[src/rtl/multicycle_add_sub.sv]
// Multi-cycle WIDTH-bit adder/subtractor. It processes one CHUNK-bit slice per
// clock, so only a CHUNK-bit carry chain is needed. Valid/ready handshakes on both sides.
module multicycle_add_sub #(
  parameter int WIDTH = 32,
  parameter int CHUNK = 8
) (
  input  logic             clk,
  input  logic             rst_n,
  input  logic             in_valid,
  output logic             in_ready,
  input  logic [WIDTH-1:0] a,
  input  logic [WIDTH-1:0] b,
  input  logic             sub,
  output logic             out_valid,
  input  logic             out_ready,
  output logic [WIDTH-1:0] s,
  output logic             c_out,
  output logic             ovf
);

  localparam int NSLICE = WIDTH / CHUNK;
  localparam int IDX_W  = (NSLICE > 1) ? $clog2(NSLICE) : 1;
  localparam int BASE_W = (WIDTH > 1) ? $clog2(WIDTH) : 1;
  localparam logic [IDX_W-1:0] LAST_IDX = IDX_W'(NSLICE - 1);

  typedef enum logic [1:0] {
    S_IDLE,
    S_RUN,
    S_DONE
  } state_t;

  state_t r_state;
  state_t w_state_nxt;

  logic [WIDTH-1:0]  r_op_a;
  logic [WIDTH-1:0]  r_op_b;
  logic [WIDTH-1:0]  r_s;
  logic              r_carry;
  logic              r_c_out;
  logic              r_ovf;
  logic [IDX_W-1:0]  r_idx;

  logic [BASE_W-1:0] w_base;
  logic [CHUNK-1:0]  w_slice_a;
  logic [CHUNK-1:0]  w_slice_b;
  logic [CHUNK:0]    w_slice_sum;
  logic              w_last;
  logic              w_accept;

  // Handshake outputs come straight from the state register, so there is no
  // combinational path from in_valid or out_ready.
  assign in_ready  = (r_state == S_IDLE);
  assign out_valid = (r_state == S_DONE);
  assign s         = r_s;
  assign c_out     = r_c_out;
  assign ovf       = r_ovf;

  assign w_accept = in_valid && (r_state == S_IDLE);
  assign w_last   = (r_idx == LAST_IDX);
  assign w_base   = BASE_W'(32'(r_idx) * CHUNK);

  assign w_slice_a   = r_op_a[w_base +: CHUNK];
  assign w_slice_b   = r_op_b[w_base +: CHUNK];
  assign w_slice_sum = {1'b0, w_slice_a} + {1'b0, w_slice_b} + {{CHUNK{1'b0}}, r_carry};

  always_ff @(posedge clk or negedge rst_n) begin
    if (!rst_n) begin
      r_state <= S_IDLE;
    end else begin
      r_state <= w_state_nxt;
    end
  end

  // NOTE: the default assignment first means every path drives w_state_nxt,
  // so no latch is inferred.
  always_comb begin
    w_state_nxt = r_state;
    unique case (r_state)
      S_IDLE:  if (in_valid)  w_state_nxt = S_RUN;
      S_RUN:   if (w_last)    w_state_nxt = S_DONE;
      S_DONE:  if (out_ready) w_state_nxt = S_IDLE;
      default: w_state_nxt = S_IDLE;
    endcase
  end

  // NOTE: non-blocking assignments keep every register sampling pre-edge
  // values, independent of statement order.
  always_ff @(posedge clk or negedge rst_n) begin
    if (!rst_n) begin
      r_op_a  <= '0;
      r_op_b  <= '0;
      r_s     <= '0;
      r_carry <= 1'b0;
      r_c_out <= 1'b0;
      r_ovf   <= 1'b0;
      r_idx   <= '0;
    end else if (w_accept) begin
      // Subtraction is a + ~b + 1; the +1 enters as the first carry-in.
      r_op_a  <= a;
      r_op_b  <= sub ? ~b : b;
      r_carry <= sub;
      r_idx   <= '0;
    end else if (r_state == S_RUN) begin
      r_s[w_base +: CHUNK] <= w_slice_sum[CHUNK-1:0];
      r_carry              <= w_slice_sum[CHUNK];
      if (w_last) begin
        r_idx   <= '0;
        r_c_out <= w_slice_sum[CHUNK];
        r_ovf   <= (r_op_a[WIDTH-1] == r_op_b[WIDTH-1]) &&
                   (w_slice_sum[CHUNK-1] != r_op_a[WIDTH-1]);
      end else begin
        r_idx <= r_idx + IDX_W'(1);
      end
    end
  end

endmodule
[config.mk]
export PLATFORM = asap7
export DESIGN_NAME = multicycle_add_sub
export DESIGN_NICKNAME = d
export VERILOG_FILES = /design/src/rtl/multicycle_add_sub.sv
export SDC_FILE = /design/constraint.sdc
export NUM_CORES = 1
export LEC_CHECK = 0
export BUFFER_PORTS_ARGS = -buffer_cell BUFx3_ASAP7_75t_R
export CORE_ASPECT_RATIO = 1.5
export CORE_UTILIZATION = 45
export CORNER = WC
export DETAILED_ROUTE_END_ITERATION = 10
export GPL_TIMING_DRIVEN = 0
export PLACE_DENSITY = 0.67
export SETUP_SLACK_MARGIN = 50.0
export SYNTH_ARGS = -nofsm -noshare
export SYNTH_HDL_FRONTEND = slang
export SYNTH_SLANG_ARGS = --single-unit
[constraint.sdc]
# times in ps, capacitances in fF
create_clock -name clk -period 860 [get_ports clk]
set_input_delay 172 -clock clk [delete_from_list [all_inputs] [get_ports clk]]
set_output_delay 172 -clock clk [all_outputs]
set_load 1 [all_outputs]
# Yosys cells after proc, flatten, opt, wreduce, memory -nomap -nowiden
# Cells that the tools add are included.
totals:
  register_bits: 103
  inputBits: 69
  output_inout_bits: 36
  word_cells: 44
classes:
  add_sub_neg: 4
  eq_ne: 8
  shift: 4
  mux: 11
  bitwise_logic: 2
  n_reduce_logical: 7
op_table:
  columns: ["op", "count"]
  rows:
  - ["$shiftx 32x6->8", 2]
  - ["$bwmux 32", 1]
  - ["$mux 32", 1]
  - ["$not 32->32", 1]
  - ["$shift 8x7->32 const A", 1]
  - ["$shiftx 8x7->32", 1]
  - ["$mux 2", 6]
  - ["$add 8x8->9", 1]
  - ["$add 9x1->9", 1]
  - ["$neg 5->7", 1]
  - ["$pmux 2 s3", 1]
  - ["$reduce_and 3->1", 2]
  - ["$eq 2x2->1 const B", 2]
  - ["$ne 2x2->1 const B", 2]
  - ["$add 2x1->2 const B", 1]
  - ["$eq 2x1->1 const B", 1]
  - ["$logic_and 1x1->1", 2]
  - ["$logic_not 2->1", 1]
  - ["$mux 1", 2]
  - ["$ne 2x1->1 const B", 1]
  - ["$reduce_and 2->1", 1]
  - ["$reduce_bool 2->1", 1]
  - ["$eq 1x1->1", 1]
  - ["$ne 1x1->1", 1]
  - ["$not 1->1", 1]

# Logic depth before layout (Yosys ltp)
# Gate-level depths: netlist (run 1).
depth:
  depth_word: 5
  mapped_depth: 14
  mapped_depth_nobuf: 12

# Worst setup path after synthesis (run 1)
# OpenSTA, ideal clock, no wires.
synth_path:
  kind: "register to register"
  from: "register r_idx[0]"
  to: "register r_s[14], in the netlist s[14]"
  setup_time_ps: 34.7
  t_arrival_ps: 642.1
  required_time_ps: 825.3
  slack_ps: 183.2
  stages_incl_launch_ff: 15
  n_path_buf: 2
  synth_period_minus_slack_ps: 676.8
  cell_sequence: "DFFASRHQNx1 -> BUFx3 -> BUFx3 -> NAND2x1 -> OA211x2 -> INVx1 -> OA21x2 -> FAx1 -> FAx1 -> INVx1 -> MAJx2 -> OA211x2 -> OA21x2 -> XNOR2x2 -> OA21x2"
synth_between:
  elab_chain_len: 5
  word_cells_on_any_way: 8
  classes_between: "3 x add/sub; 4 x shift; 1 x mux"
synth_lines:
  columns: ["element", "line_no", "source"]
  rows:
  - ["start: declaration", "41", "logic [IDX_W-1:0] r_idx;"]
  - ["start signal: assignment", "112", "r_idx <= r_idx + IDX_W'(1);"]
  - ["$shiftx 32x6->8, on equally long branches", "62, 63", null]
  - ["$add 8x8->9", "64", "assign w_slice_sum = {1'b0, w_slice_a} + {1'b0, w_slice_b} + {{CHUNK{1'b0}}, r_carry};"]
  - ["$add 9x1->9", "64", null]
  - ["$shiftx 8x7->32", "104", "r_s[w_base +: CHUNK] <= w_slice_sum[CHUNK-1:0];"]
  - ["$bwmux 32 (*)", "104", null]
  - ["end signal: indexed assignment", "104", null]
  - ["end: declaration", "37", "logic [WIDTH-1:0] r_s;"]
# Every way passes the cells marked *; elsewhere a longest branch is shown, timed or not.
# A chain may end at the register's enable or synchronous reset.

# Final worst setup path (run 1)
layout_path:
  from: "register r_idx[1]"
  to: "register r_s[6], in the netlist s[6]"
# Same word-level chain as after synthesis.

==> out/metrics.sh, run 1 <==
VIAS_PER_CELL=6.17
FINALNETCOUNT=875
TOTAL_LEAKAGE_POWER_nW=965
ANTENNA_CELLS=0
SYNTH-SEQ-AREA-SHARE_PCT=46.1
FINALCRITPERIODSHARE_PCT=87.8
CTS_RESIZED=0
SYNTH_FA_HA_AREA_SHARE_PCT=1.26
REGTOREGENDPOINT='s[6]$_DFFE_PN0P_'
WORST-PATH-BUF-INV=4
HTREEDEPTH=3
WIRE_PER_INST_UM=1.94
SYN-CELL-AREA_SQ_UM=84.7
DETAIL_ROUTE.FIRST_PASS.ITERATIONS=4
TIMING.REG2REG.WORST_PATH_DEPTH=13
WORSTSETUPSTARTPOINTTYPE='flip-flop'
SYNTH_TOP_AREA_SHARE_PCT=46.1
SYN-MEAN-INSTANCE-AREA_SQ_UM=0.145
DIE_HEIGHT_UM=18.8
TIMING.MAX_CAP.VIOLATIONS=0
WORSTPATHREQUIRED_PS=936
POST-ROUTE-DRC-COUNT=0
ANT_NETS=0
CTS_NUM_SINKS=103
DR_TOTAL_VIAS=5742
CRITPATHARRIVALTIME_PS=831
FINAL_SETUP_VIOLS=0
GLOBALROUTEOVERFLOWTOTAL=0
LAYOUT_STAGE_AREA_GROWTH_OVER_THE_SYNTHESIS_RESULT_PCT=23.1
RSZ0062_AT_GRT='no'
CRIT_SLOWEST_CELL='DFFASRHQNx1_ASAP7_75t_R'
ROUTE.FINAL.WIRE_LENGTH_UM=1810
SYNTH_CELL_TYPES=35
CPMOSTUSEDCELL='OA21x2_ASAP7_75t_R'
DESIGN.PORTCOUNT=105
SYNTH_CELLS=586
MAX_SLEW_MARGIN_PCT=51.0
POST_CTS.REPAIR.SETUP_BUFFERS=0
DETAILED_PLACE_HPWL_UM=1470
PATH_CLK_SLEW_PS=45
GRT.TOTAL_USAGE_PCT=9.13
YOSYSTOPAREACELL='DFFASRHQNx1_ASAP7_75t_R'
SYNTH_COMB_AREA_LEADER='compound AO/OA/AOI/OAI gates'
MIN_PATH_TYPE='in2async'
FINAL-SEQ-AREA_SQ_UM=39.0
LARGEST_FANOUT_ON_THE_CRITICAL_PATH=10
CRITICAL_PATH.CELL_CHAIN='BUFx2 > BUFx2 > OA211x2 > INVx1 > OA21x2 > FAx1 > FAx1 > INVx1 > MAJx2 > OA211x2 > OA21x2 > XNOR2x2 > OA21x2'
CTS-ROOT-TO-SINK-BUFFERS=2
POWER.DENSITY_CELL_AREA_nW_PER_UM2=7710
R2R-START='r_idx[1]$_DFFE_PN0P_'
GRT_PASS1_VIAS=5668
PORT-BUFFER-COUNT=103
CORE_REGION_AREA_SQ_UM=184
SYNTH.TOP_CELLS.BY_AREA='DFFASRHQNx1_ASAP7_75t_R 46%, OA21x2_ASAP7_75t_R 8.1%, NAND2x1_ASAP7_75t_R 7.8%'
MULTI_INPUT_AREA_SQ_UM=39.2
PERIOD_NEEDED_PS=755
TIMING.REG2REG.SETUP_SLACK_PS=105
SETUP.WORST_PATH.CLASS='reg2reg'
AREA_OF_THE_DIE_SQ_UM=248
WHS_PS=72.5
CLOCK_TREE.ROOT_CELL='BUFx4_ASAP7_75t_R'
YS_ASYNC_SR_FRACTION_PCT=100
CLK_LATENCY_PS=98
CTS_TREE='done'
IRDROPWORSTVDD_mV=4.60
CRITICAL_PATH_DEPTH=13
SYNTH_SEQ_CELLS=103
FINALCLOCKSKEW_PS=8.18
CRIT_PATH_END_KIND='flip-flop'
CTS_INSERTED_BUFFERS=9
FINALMAXSLEWVIOLATIONS=0
SYNTH_TOP_CELLS_BY_COUNT='103 x DFFASRHQNx1_ASAP7_75t_R, 76 x NAND2x1_ASAP7_75t_R, 67 x INVx1_ASAP7_75t_R, 67 x OA21x2_ASAP7_75t_R, 63 x AO21x1_ASAP7_75t_R'
GLOBAL_ROUTE_WIRE_LENGTH_BEFORE_REPAIR_UM=2850
SYNTHMOSTINSTANTIATEDCELL='DFFASRHQNx1_ASAP7_75t_R'
SYNTH_SIMPLE_GATE_AREA_SHARE_PCT=16.1
CPPEAKSTAGEDELAY_PS=128
OUTCOME='complete, no violations'
FRACTION_OF_SYNTHESIZED_CELL_AREA_IN_XOR_AND_XNOR_CELLS_PCT=8.36
SETUP_TNS_PS=0
YOSYS_MOST_USED_DFF='DFFASRHQNx1_ASAP7_75t_R'
POSTCTSHOLDBUFS=0
PLACEMENTROWS=61
GRT_START_MAX_NET_PINS=50
DRT_FIRST_ITER_VIOLATIONS=111
HOLD_VIOL=0
WORST-SLEW-PIN-TRANSITION_PS=157
SYNTH_COMPOUND_AREA_SHARE_PCT=20.6
FAMILY_WITH_THE_MOST_DELAY_ON_THE_WORST_PATH='compound AO/OA/AOI/OAI gates'
YS.WARNINGS.COUNT=1
DIE-WIDTH_UM=13.2
CLOCK.FMAX_MHz=1320
START_UTIL_PCT=46.0
FILLERINSTANCES=1025
GPL.FINAL_WEIGHTED_CONGESTION=0.578
DRIVE_GT1_SHARE_PCT=42.5
==> cell type report <==
| class | count | area share [%] |
|---|---|---|
| multi-input combinational | 374 | 37.6 |
| sequential | 103 | 37.4 |
| timing repair buffer | 105 | 9.39 |
| tie | 103 | 4.32 |
| tap | 122 | 3.41 |
| buffer | 39 | 3.21 |
| inverter | 69 | 2.93 |
| clock buffer | 11 | 1.24 |
| clock inverter | 5 | 0.461 |
==> kinds of logic (layout without fill, tap and decap cells) <==
| group | count (synthesis) | after routing |
|---|---|---|
| flip-flops | 103 | 103 |
| XOR/XNOR | 44 | 44 |
| AO/OA/AOI/OAI | 172 | 172 |
| AND/OR/NAND/NOR | 151 | 151 |
| other | 1 | 103 |
| buffers and inverters | 108 | 229 |
| adder cells (fa/ha/maj) | 7 | 7 |
==> per-stage QoR <==
stage / power [mW] / utilization [%] / instance area (sq um) / instances / setup WS [ps]
after floorplan: 0.651 / - / 89.2 / 688 / 183
after global placement: 0.740 / 55.3 / 102 / 913 / 119
after detailed placement: 0.747 / 55.7 / 103 / 915 / 115
after CTS: 0.808 / 56.7 / 104 / 931 / 111
after global routing: 0.838 / 56.7 / 104 / 931 / 85.4
final: 0.804 / 56.7 / 104 / 931 / 105
==> layout by cell type (no fill, tap or decap), types with 2 or more instances in the layout <==
master,synthesis,layout
BUFx2_ASAP7_75t_R,30,30
OAI21x1_ASAP7_75t_R,9,9
INVx1_ASAP7_75t_R,67,67
OA21x2_ASAP7_75t_R,67,67
AND3x1_ASAP7_75t_R,5,5
MAJx2_ASAP7_75t_R,5,5
NAND2x1_ASAP7_75t_R,76,76
XNOR2x1_ASAP7_75t_R,2,2
FAx1_ASAP7_75t_R,2,2
BUFx3_ASAP7_75t_R,6,108
TIEHIx1_ASAP7_75t_R,1,103
BUFx4_ASAP7_75t_R,0,9
XNOR2x2_ASAP7_75t_R,19,19
AO21x2_ASAP7_75t_R,4,4
INVx4_ASAP7_75t_R,0,3
NOR3x1_ASAP7_75t_R,2,2
BUFx12f_ASAP7_75t_R,2,2
AND2x2_ASAP7_75t_R,20,20
NOR2x1_ASAP7_75t_R,26,26
AO21x1_ASAP7_75t_R,63,63
OA211x2_ASAP7_75t_R,23,23
OA22x2_ASAP7_75t_R,2,2
XOR2x2_ASAP7_75t_R,23,23
DFFASRHQNx1_ASAP7_75t_R,103,103
OR2x2_ASAP7_75t_R,17,17
==> how the worst max path moves through the flow <==
stage,slack [ps],to,startpoint
2_1_floorplan,183,s[14]$_DFFE_PN0P_,r_idx[0]$_DFFE_PN0P_
5_1_grt,85,s[22]$_DFFE_PN0P_,r_idx[1]$_DFFE_PN0P_
3_5_place_dp,115,s[14]$_DFFE_PN0P_,r_idx[1]$_DFFE_PN0P_
4_1_cts,111,s[22]$_DFFE_PN0P_,r_idx[1]$_DFFE_PN0P_
3_3_place_gp,119,s[14]$_DFFE_PN0P_,r_idx[1]$_DFFE_PN0P_
6_report,105,s[6]$_DFFE_PN0P_,r_idx[1]$_DFFE_PN0P_
==> power breakdown <==
part | internal, mW | switching, mW | leakage (nW)
logic | 0.267 | 0.243 | 674
clock network | 0.0245 | 0.0379 | 30.5
registers | 0.197 | 0.0337 | 260
total | 0.489 | 0.314 | 965
==> flip-flops by register name, summed over array words and instances, names as in the netlist <==
name / count
c_out: 1
ovf: 1
r_carry: 1
r_idx: 2
r_op_a: 32
r_op_b: 32
r_state: 2
s: 32
==> routing by layer <==
metal,GRT usage [%],vias to the layer above,routed length (um),share of wire (%)
M1,-,2202,-,-
M2,17.9,3158,601,33
M3,20.7,301,979,54
M4,2.45,77,134,7.4
M5,3.12,2,82,4.5
M6,0.0249,2,0,0
M7,0.348,-,8,0.44
No activity file was read; power rests on OpenSTA's default activity.
==> run 2, diff against run 1 <==
Settings changed: ABC_AREA from default to 1.
==> run 2 against run 1 <==
Compared with the run above: non-clock buffer count shrank 8; area after synthesis is 1.4% higher; wire length fell by 0.28%; sequential share of layout area is 0.42 points lower; power decreased by 3.7%; hold slack got worse by 0.28 ps; first-iteration DRC count down 3.6%; register-to-register slack better by 4 ps; cell count up 0.86%; final area up 1.1%; utilization fell by 0.55 points; clock-buffer cell count unchanged; critical path type unchanged; largest cell class unchanged.
==> out/metrics.sh, run 2 <==
ROUTE.FINAL.WIRE_LENGTH_UM=1800
YOSYS_MOST_USED_DFF='DFFASRHQNx1_ASAP7_75t_R'
CTS_INSERTED_BUFFERS=9
FINALNETCOUNT=881
SETUP_TNS_PS=0
SYNTH_CELLS=592
FINALMAXSLEWVIOLATIONS=0
SETUP.WORST_PATH.CLASS='reg2reg'
CRIT_SLOWEST_CELL='DFFASRHQNx1_ASAP7_75t_R'
SYNTH.TOP_CELLS.BY_AREA='DFFASRHQNx1_ASAP7_75t_R 45%, NOR2x1_ASAP7_75t_R 15%, AO21x1_ASAP7_75t_R 8.4%'
FILLERINSTANCES=1019
PORT-BUFFER-COUNT=103
SYNTH_SEQ_CELLS=103
GRT.TOTAL_USAGE_PCT=8.93
LAYOUT_STAGE_AREA_GROWTH_OVER_THE_SYNTHESIS_RESULT_PCT=22.9
DETAILED_PLACE_HPWL_UM=1470
DRIVE_GT1_SHARE_PCT=28.1
FINAL_SETUP_VIOLS=0
SYNTH-SEQ-AREA-SHARE_PCT=45.5
FAMILY_WITH_THE_MOST_DELAY_ON_THE_WORST_PATH='compound AO/OA/AOI/OAI gates'
PATH_CLK_SLEW_PS=46
IRDROPWORSTVDD_mV=4.57
GPL.FINAL_WEIGHTED_CONGESTION=0.560
PLACEMENTROWS=62
AREA_OF_THE_DIE_SQ_UM=251
CRIT_PATH_END_KIND='flip-flop'
DETAIL_ROUTE.FIRST_PASS.ITERATIONS=3
CTS_NUM_SINKS=103
CTS_TREE='done'
ANTENNA_CELLS=0
DIE_HEIGHT_UM=18.9
CRITICAL_PATH.CELL_CHAIN='BUFx12f > BUFx4f > NOR2x1 > INVx1 > OA22x2 > OA21x2 > OA21x2 > FAx1 > AO21x1 > AOI21x1 > NOR2x1 > NOR2x1 > XOR2x2 > NAND2x1 > OA21x2'
PLACE.DETAILED.INSTANCES=923
POSTCTSHOLDBUFS=0
VIAS_PER_CELL=6.06
GRT_START_MAX_NET_PINS=41
ANT_NETS=0
WORST-PATH-BUF-INV=3
WIRE_PER_INST_UM=1.92
GRT_PASS1_VIAS=5643
CLOCK.FMAX_MHz=1330
LARGEST_FANOUT_ON_THE_CRITICAL_PATH=10
CRITPATHARRIVALTIME_PS=821
POST_CTS.REPAIR.SETUP_BUFFERS=0
WORSTPATHREQUIRED_PS=929
DR_TOTAL_VIAS=5691
MAX_SLEW_MARGIN_PCT=46.1
TOTAL_LEAKAGE_POWER_nW=955
RSZ0062_AT_GRT='no'
PERIOD_NEEDED_PS=751
FINALCRITPERIODSHARE_PCT=87.4
YOSYSTOPAREACELL='DFFASRHQNx1_ASAP7_75t_R'
POWER.DENSITY_CELL_AREA_nW_PER_UM2=7340
SYNTH_TOP_AREA_SHARE_PCT=45.5
P_TOTAL_uW=775
LAYOUT.CELLS.NON_FILLER=939
POST-ROUTE-DRC-COUNT=0
SYNTH_TOP_CELLS_BY_COUNT='150 x NOR2x1_ASAP7_75t_R, 103 x DFFASRHQNx1_ASAP7_75t_R, 82 x AO21x1_ASAP7_75t_R, 53 x INVx1_ASAP7_75t_R, 40 x XOR2x2_ASAP7_75t_R'
HTREEDEPTH=3
SYN-MEAN-INSTANCE-AREA_SQ_UM=0.145
CTS_RESIZED=0
YS.WARNINGS.COUNT=1
OUTCOME='complete, no violations'
DESIGN.PORTCOUNT=105
DIE-WIDTH_UM=13.3
START_UTIL_PCT=45.7
CTS-ROOT-TO-SINK-BUFFERS=2
SYN-CELL-AREA_SQ_UM=85.9
TIMING.MAX_CAP.VIOLATIONS=0
SYNTHMOSTINSTANTIATEDCELL='NOR2x1_ASAP7_75t_R'
GLOBAL_ROUTE_WIRE_LENGTH_BEFORE_REPAIR_UM=2850
WORST-SLEW-PIN-TRANSITION_PS=173
MIN_PATH_TYPE='in2async'
YS_ASYNC_SR_FRACTION_PCT=100
HOLD_VIOL=0
FINALCLOCKSKEW_PS=8.46
CLK_LATENCY_PS=99
MOSTFREQUENTLAYOUTCELL='NOR2x1_ASAP7_75t_R'
CLOCK_TREE.ROOT_CELL='BUFx4_ASAP7_75t_R'
WORSTSETUPSTARTPOINTTYPE='flip-flop'
GLOBALROUTEOVERFLOWTOTAL=0
DRT_FIRST_ITER_VIOLATIONS=107
CPPEAKSTAGEDELAY_PS=112
SYNTH_CELL_TYPES=31
CORE_REGION_AREA_SQ_UM=188
MOSTFREQUENTLAYOUTCELLS='150 x NOR2x1_ASAP7_75t_R, 103 x DFFASRHQNx1_ASAP7_75t_R, 103 x TIEHIx1_ASAP7_75t_R, 102 x BUFx3_ASAP7_75t_R, 82 x AO21x1_ASAP7_75t_R'
## run 2: changes by cell type in the layout (fill, tap and decap cells not counted), sizes merged, moves of 8 or more
cell   change
AO21      +15
AOI21     +21
AND2      -14
XOR2      +17
OAI21     +22
OR2       -16
XNOR2     -18
OA21      -53
NAND2     -44
NOR2     +127
INV       -13
OA211     -23
BUF        -8
## run 2: worst paths after layout
| check | cells past startpoint | slack [ps] | endpoint | from |
|---|---|---|---|---|
| worst max-delay path | 15 | 109 | s[13]$_DFFE_PN0P_ | r_idx[0]$_DFFE_PN0P_ |
| worst min-delay path | 1 | 72 | s[21]$_DFFE_PN0P_ | rst_n |
| worst max register to register | 15 | 109 | s[13]$_DFFE_PN0P_ | r_idx[0]$_DFFE_PN0P_ |
| worst min register to register | 3 | 101 | s[22]$_DFFE_PN0P_ | s[22]$_DFFE_PN0P_ |
| max in group asynchronous | 3 | 626 | r_op_a[16]$_DFFE_PN0P_ | rst_n |
| min in group clk | 2 | 94 | r_op_a[29]$_DFFE_PN0P_ | a[29] |
## run 2: through the flow
step	utilization (%)	setup slack [ps]	cell area, sq um	hold slack, ps
after global routing	56.1	91.2	106	68.2
after CTS	56.1	118	106	72.2
final	56.1	109	106	72.2
after floorplan	-	197	90.4	96.7
after detailed placement	55.1	126	104	102
after global placement	54.8	133	103	102
## run 2: layer usage
layer  routed length (um)  up-vias  share of wire (%)  global-route usage [%]
M7                      0        -                  0                       0
M6                      0        0                  0                       0
M5                     70        0                3.9                    2.78
M4                    106       60                5.9                    2.19
M3                   1030      262                 57                    21.0
M2                    596     3178                 33                    17.2
M1                      -     2191                  -                       -
## run 2: cell type report
class / count / area (sq um) / area share (%)
timing repair buffer: 105 / 9.68 / 9.17
buffer: 31 / 3.11 / 2.94
inverter: 57 / 2.67 / 2.53
tie: 103 / 4.51 / 4.27
tap: 124 / 3.62 / 3.43
clock inverter: 5 / 0.685 / 0.649
clock buffer: 11 / 1.20 / 1.13
sequential: 103 / 39.0 / 37.0
multi-input combinational: 400 / 41.0 / 38.9
## run 2: cells by family after synthesis
kind of cell	count (synthesis)	synth area share (%)
other cells	1	0.0509
compound gates	156	18.6
flops	103	45.5
fa+ha+maj	3	0.628
simple gates	198	20.5
xor+xnor	43	8.03
buf+inv	88	6.72
## run 2: report_power, final
part | switching (mW) | internal (mW) | total (mW)
Combinational | 0.267 | 0.212 | 0.479
Sequential | 0.0420 | 0.193 | 0.235
Clock | 0.0383 | 0.0223 | 0.0607
Total | 0.347 | 0.427 | 0.775
==> run 3, diff against run 2 <==
Settings changed: REMOVE_ABC_BUFFERS from default to 1.
==> run 3 against run 2 <==
Compared with the run above: sequential power hardly changed; first-iteration DRC count increased by 0.93%; clock-buffer cell count is 1 higher; fmax decreased by 1.1%; final area up 0.28%; worst setup slack got worse by 8.5 ps; critical path depth rose by 1; sequential share of layout area shrank 0.10 points; non-clock buffer count shrank 7; hold slack worse by 8.3 ps; critical path type unchanged; critical endpoint is now s[5]$_DFFE_PN0P_; highest routed layer unchanged.
==> out/metrics.sh, run 3 (synthesized netlist as in run 2, its figures left out) <==
GRT.TOTAL_USAGE_PCT=7.73
START_UTIL_PCT=45.7
ANT_NETS=0
MULTI_INPUT_AREA_SQ_UM=41.0
PLACE.DETAILED.INSTANCES=916
FINALMAXSLEWVIOLATIONS=0
MOSTFREQUENTLAYOUTCELL='NOR2x1_ASAP7_75t_R'
CTS_RESIZED=0
CTS-ROOT-TO-SINK-BUFFERS=2
WORSTSETUPSTARTPOINTTYPE='flip-flop'
PATH_CLK_SLEW_PS=47
TOTAL_LEAKAGE_POWER_nW=988
LAYOUT_STAGE_AREA_GROWTH_OVER_THE_SYNTHESIS_RESULT_PCT=23.2
GPL.FINAL_WEIGHTED_CONGESTION=0.522
HTREEDEPTH=3
MOSTFREQUENTLAYOUTCELLS='150 x NOR2x1_ASAP7_75t_R, 103 x DFFASRHQNx1_ASAP7_75t_R, 103 x TIEHIx1_ASAP7_75t_R, 103 x BUFx3_ASAP7_75t_R, 82 x AO21x1_ASAP7_75t_R'
M2_USAGE_PCT=16.1
POSTCTSHOLDBUFS=0
PLACEMENTROWS=62
TIMING.REG2REG.SETUP_SLACK_PS=100
SWITCHING_POWER_uW=330
POWER.DENSITY_CELL_AREA_nW_PER_UM2=7190
CRITPATHARRIVALTIME_PS=827
DR_TOTAL_VIAS=5441
FINAL.SETUP.WORST_SLACK_PS=100
GLOBAL_ROUTE.USAGE.M4_PCT=2.11
CTS_NUM_SINKS=103
TIMING.REG2REG.WORST_PATH_DEPTH=16
WORSTPATHREQUIRED_PS=927
COMB_POWER_SHARE_PCT=61.8
CPPEAKSTAGEDELAY_PS=110
CORE_REGION_AREA_SQ_UM=188
ROUTE.FINAL.WIRE_LENGTH_UM=1540
TIMING.MAX_CAP.VIOLATIONS=0
GR-USAGE-M3_PCT=16.9
GLOBALROUTE.BUSIESTLAYER='M3'
CRIT_PATH_END_KIND='flip-flop'
POST_CTS.REPAIR.SETUP_BUFFERS=0
PORT-BUFFER-COUNT=104
FINAL_SETUP_VIOLS=0
POWER_FRAC_CLOCK_PCT=7.6
DIE-WIDTH_UM=13.3
LAYOUT.CELLS.NON_FILLER=932
DESIGN.PORTCOUNT=105
CTS_INSERTED_BUFFERS=9
FINALNETCOUNT=874
GRT_START_MAX_NET_PINS=50
CLK_LATENCY_PS=97
INTERNAL_POWER_uW=430
SETUP.WORST_PATH.CLASS='reg2reg'
MIN_PATH_TYPE='in2async'
GLOBALROUTEOVERFLOWTOTAL=0
MAX_SLEW_MARGIN_PCT=19.8
ANTENNA_CELLS=0
WORST-SLEW-PIN-TRANSITION_PS=257
RSZ0062_AT_GRT='no'
PWR-SHARE-SEQ_PCT=30.6
GLOBAL_ROUTE_WIRE_LENGTH_BEFORE_REPAIR_UM=2580
FILLERINSTANCES=1017
DIE_HEIGHT_UM=18.9
DETAIL_ROUTE.FIRST_PASS.ITERATIONS=3
CLOCK_TREE.ROOT_CELL='BUFx4_ASAP7_75t_R'
POWER.SHARE.SWITCHING_PCT=43.3
PERIOD_NEEDED_PS=760
P_TOTAL_uW=761
AREA_OF_THE_DIE_SQ_UM=251
POST-ROUTE-DRC-COUNT=0
POST-PLACE-WS_PS=108
REGTOREGENDPOINT='s[5]$_DFFE_PN0P_'
DRIVE_GT1_SHARE_PCT=27.5
VIAS_PER_CELL=5.84
WIRE_PER_INST_UM=1.65
IRDROPWORSTVDD_mV=3.35
CRIT_SLOWEST_CELL='DFFASRHQNx1_ASAP7_75t_R'
LARGEST_FANOUT_ON_THE_CRITICAL_PATH=27
UTILIZATION_PCT=56.3
FINALCLOCKSKEW_PS=9.44
DRT_FIRST_ITER_VIOLATIONS=108
DETAILED_PLACE_HPWL_UM=1230
GRT_PASS1_VIAS=5511
CRITICAL_PATH.CELL_CHAIN='BUFx6f > BUFx6f > INVx8 > NOR2x1 > INVx1 > OA22x2 > OA21x2 > OA21x2 > FAx1 > AO21x1 > AOI21x1 > NOR2x1 > NOR2x1 > XOR2x2 > NAND2x1 > OA21x2'
FINAL-SEQ-AREA_SQ_UM=39.0
HOLD_VIOL=0
R2R-START='r_idx[0]$_DFFE_PN0P_'
CTS_TREE='done'
CLOCK.FMAX_MHz=1320
WHS_PS=63.9
OUTCOME='complete, no violations'
FINALCRITPERIODSHARE_PCT=88.4
run 3: cell type report:
cell class                 instances  share of cell area, %
timing repair buffer             129                   12.6
multi-input combinational        400                   38.8
clock buffer                      12                   1.17
sequential                       103                   36.9
tap                              124                   3.42
tie                              103                   4.26
clock inverter                     4                  0.344
inverter                          57                   2.52
run 3: worst max-delay path by stage:
stage,start,end
3_5_place_dp,r_idx[0]$_DFFE_PN0P_,s[5]$_DFFE_PN0P_
3_3_place_gp,in_valid,r_carry$_DFFE_PN0P_
5_1_grt,r_idx[0]$_DFFE_PN0P_,s[5]$_DFFE_PN0P_
6_report,r_idx[0]$_DFFE_PN0P_,s[5]$_DFFE_PN0P_
2_1_floorplan,in_valid,r_carry$_DFFE_PN0P_
4_1_cts,r_idx[0]$_DFFE_PN0P_,s[5]$_DFFE_PN0P_
run 3: critical path, delay by kind of cell, from the launching register on:
kind | cells | cell delay (ps)
and+or+nand+nor | 4 | 105
DFF | 1 | 110
adders and majority gates | 1 | 51
xor gates and xnor gates | 1 | 53
buffers and inverters | 4 | 164
AOI/OAI and AO/OA | 6 | 242
run 3: power by group through the flow:
stage               clock network [mW]  logic [mW]  registers [mW]
floorplan                            0       0.384           0.240
global placement                     0       0.460           0.247
detailed placement                   0       0.474           0.237
CTS                             0.0590       0.475           0.234
global route                    0.0620       0.498           0.237
finish                          0.0579       0.470           0.233
run 3: through the flow:
step	instance area (sq um)	TNS, ps
floorplan	87.2	-13213
CTS	106	0
global route	106	0
detailed placement	104	0
finish	106	0
global placement	100	-27170
run 3: metal layers:
metal	up-vias	wire, um
M2	2991	552
M3	220	821
M6	0	0
M7	-	0
M1	2177	-
M5	0	70
M4	53	96
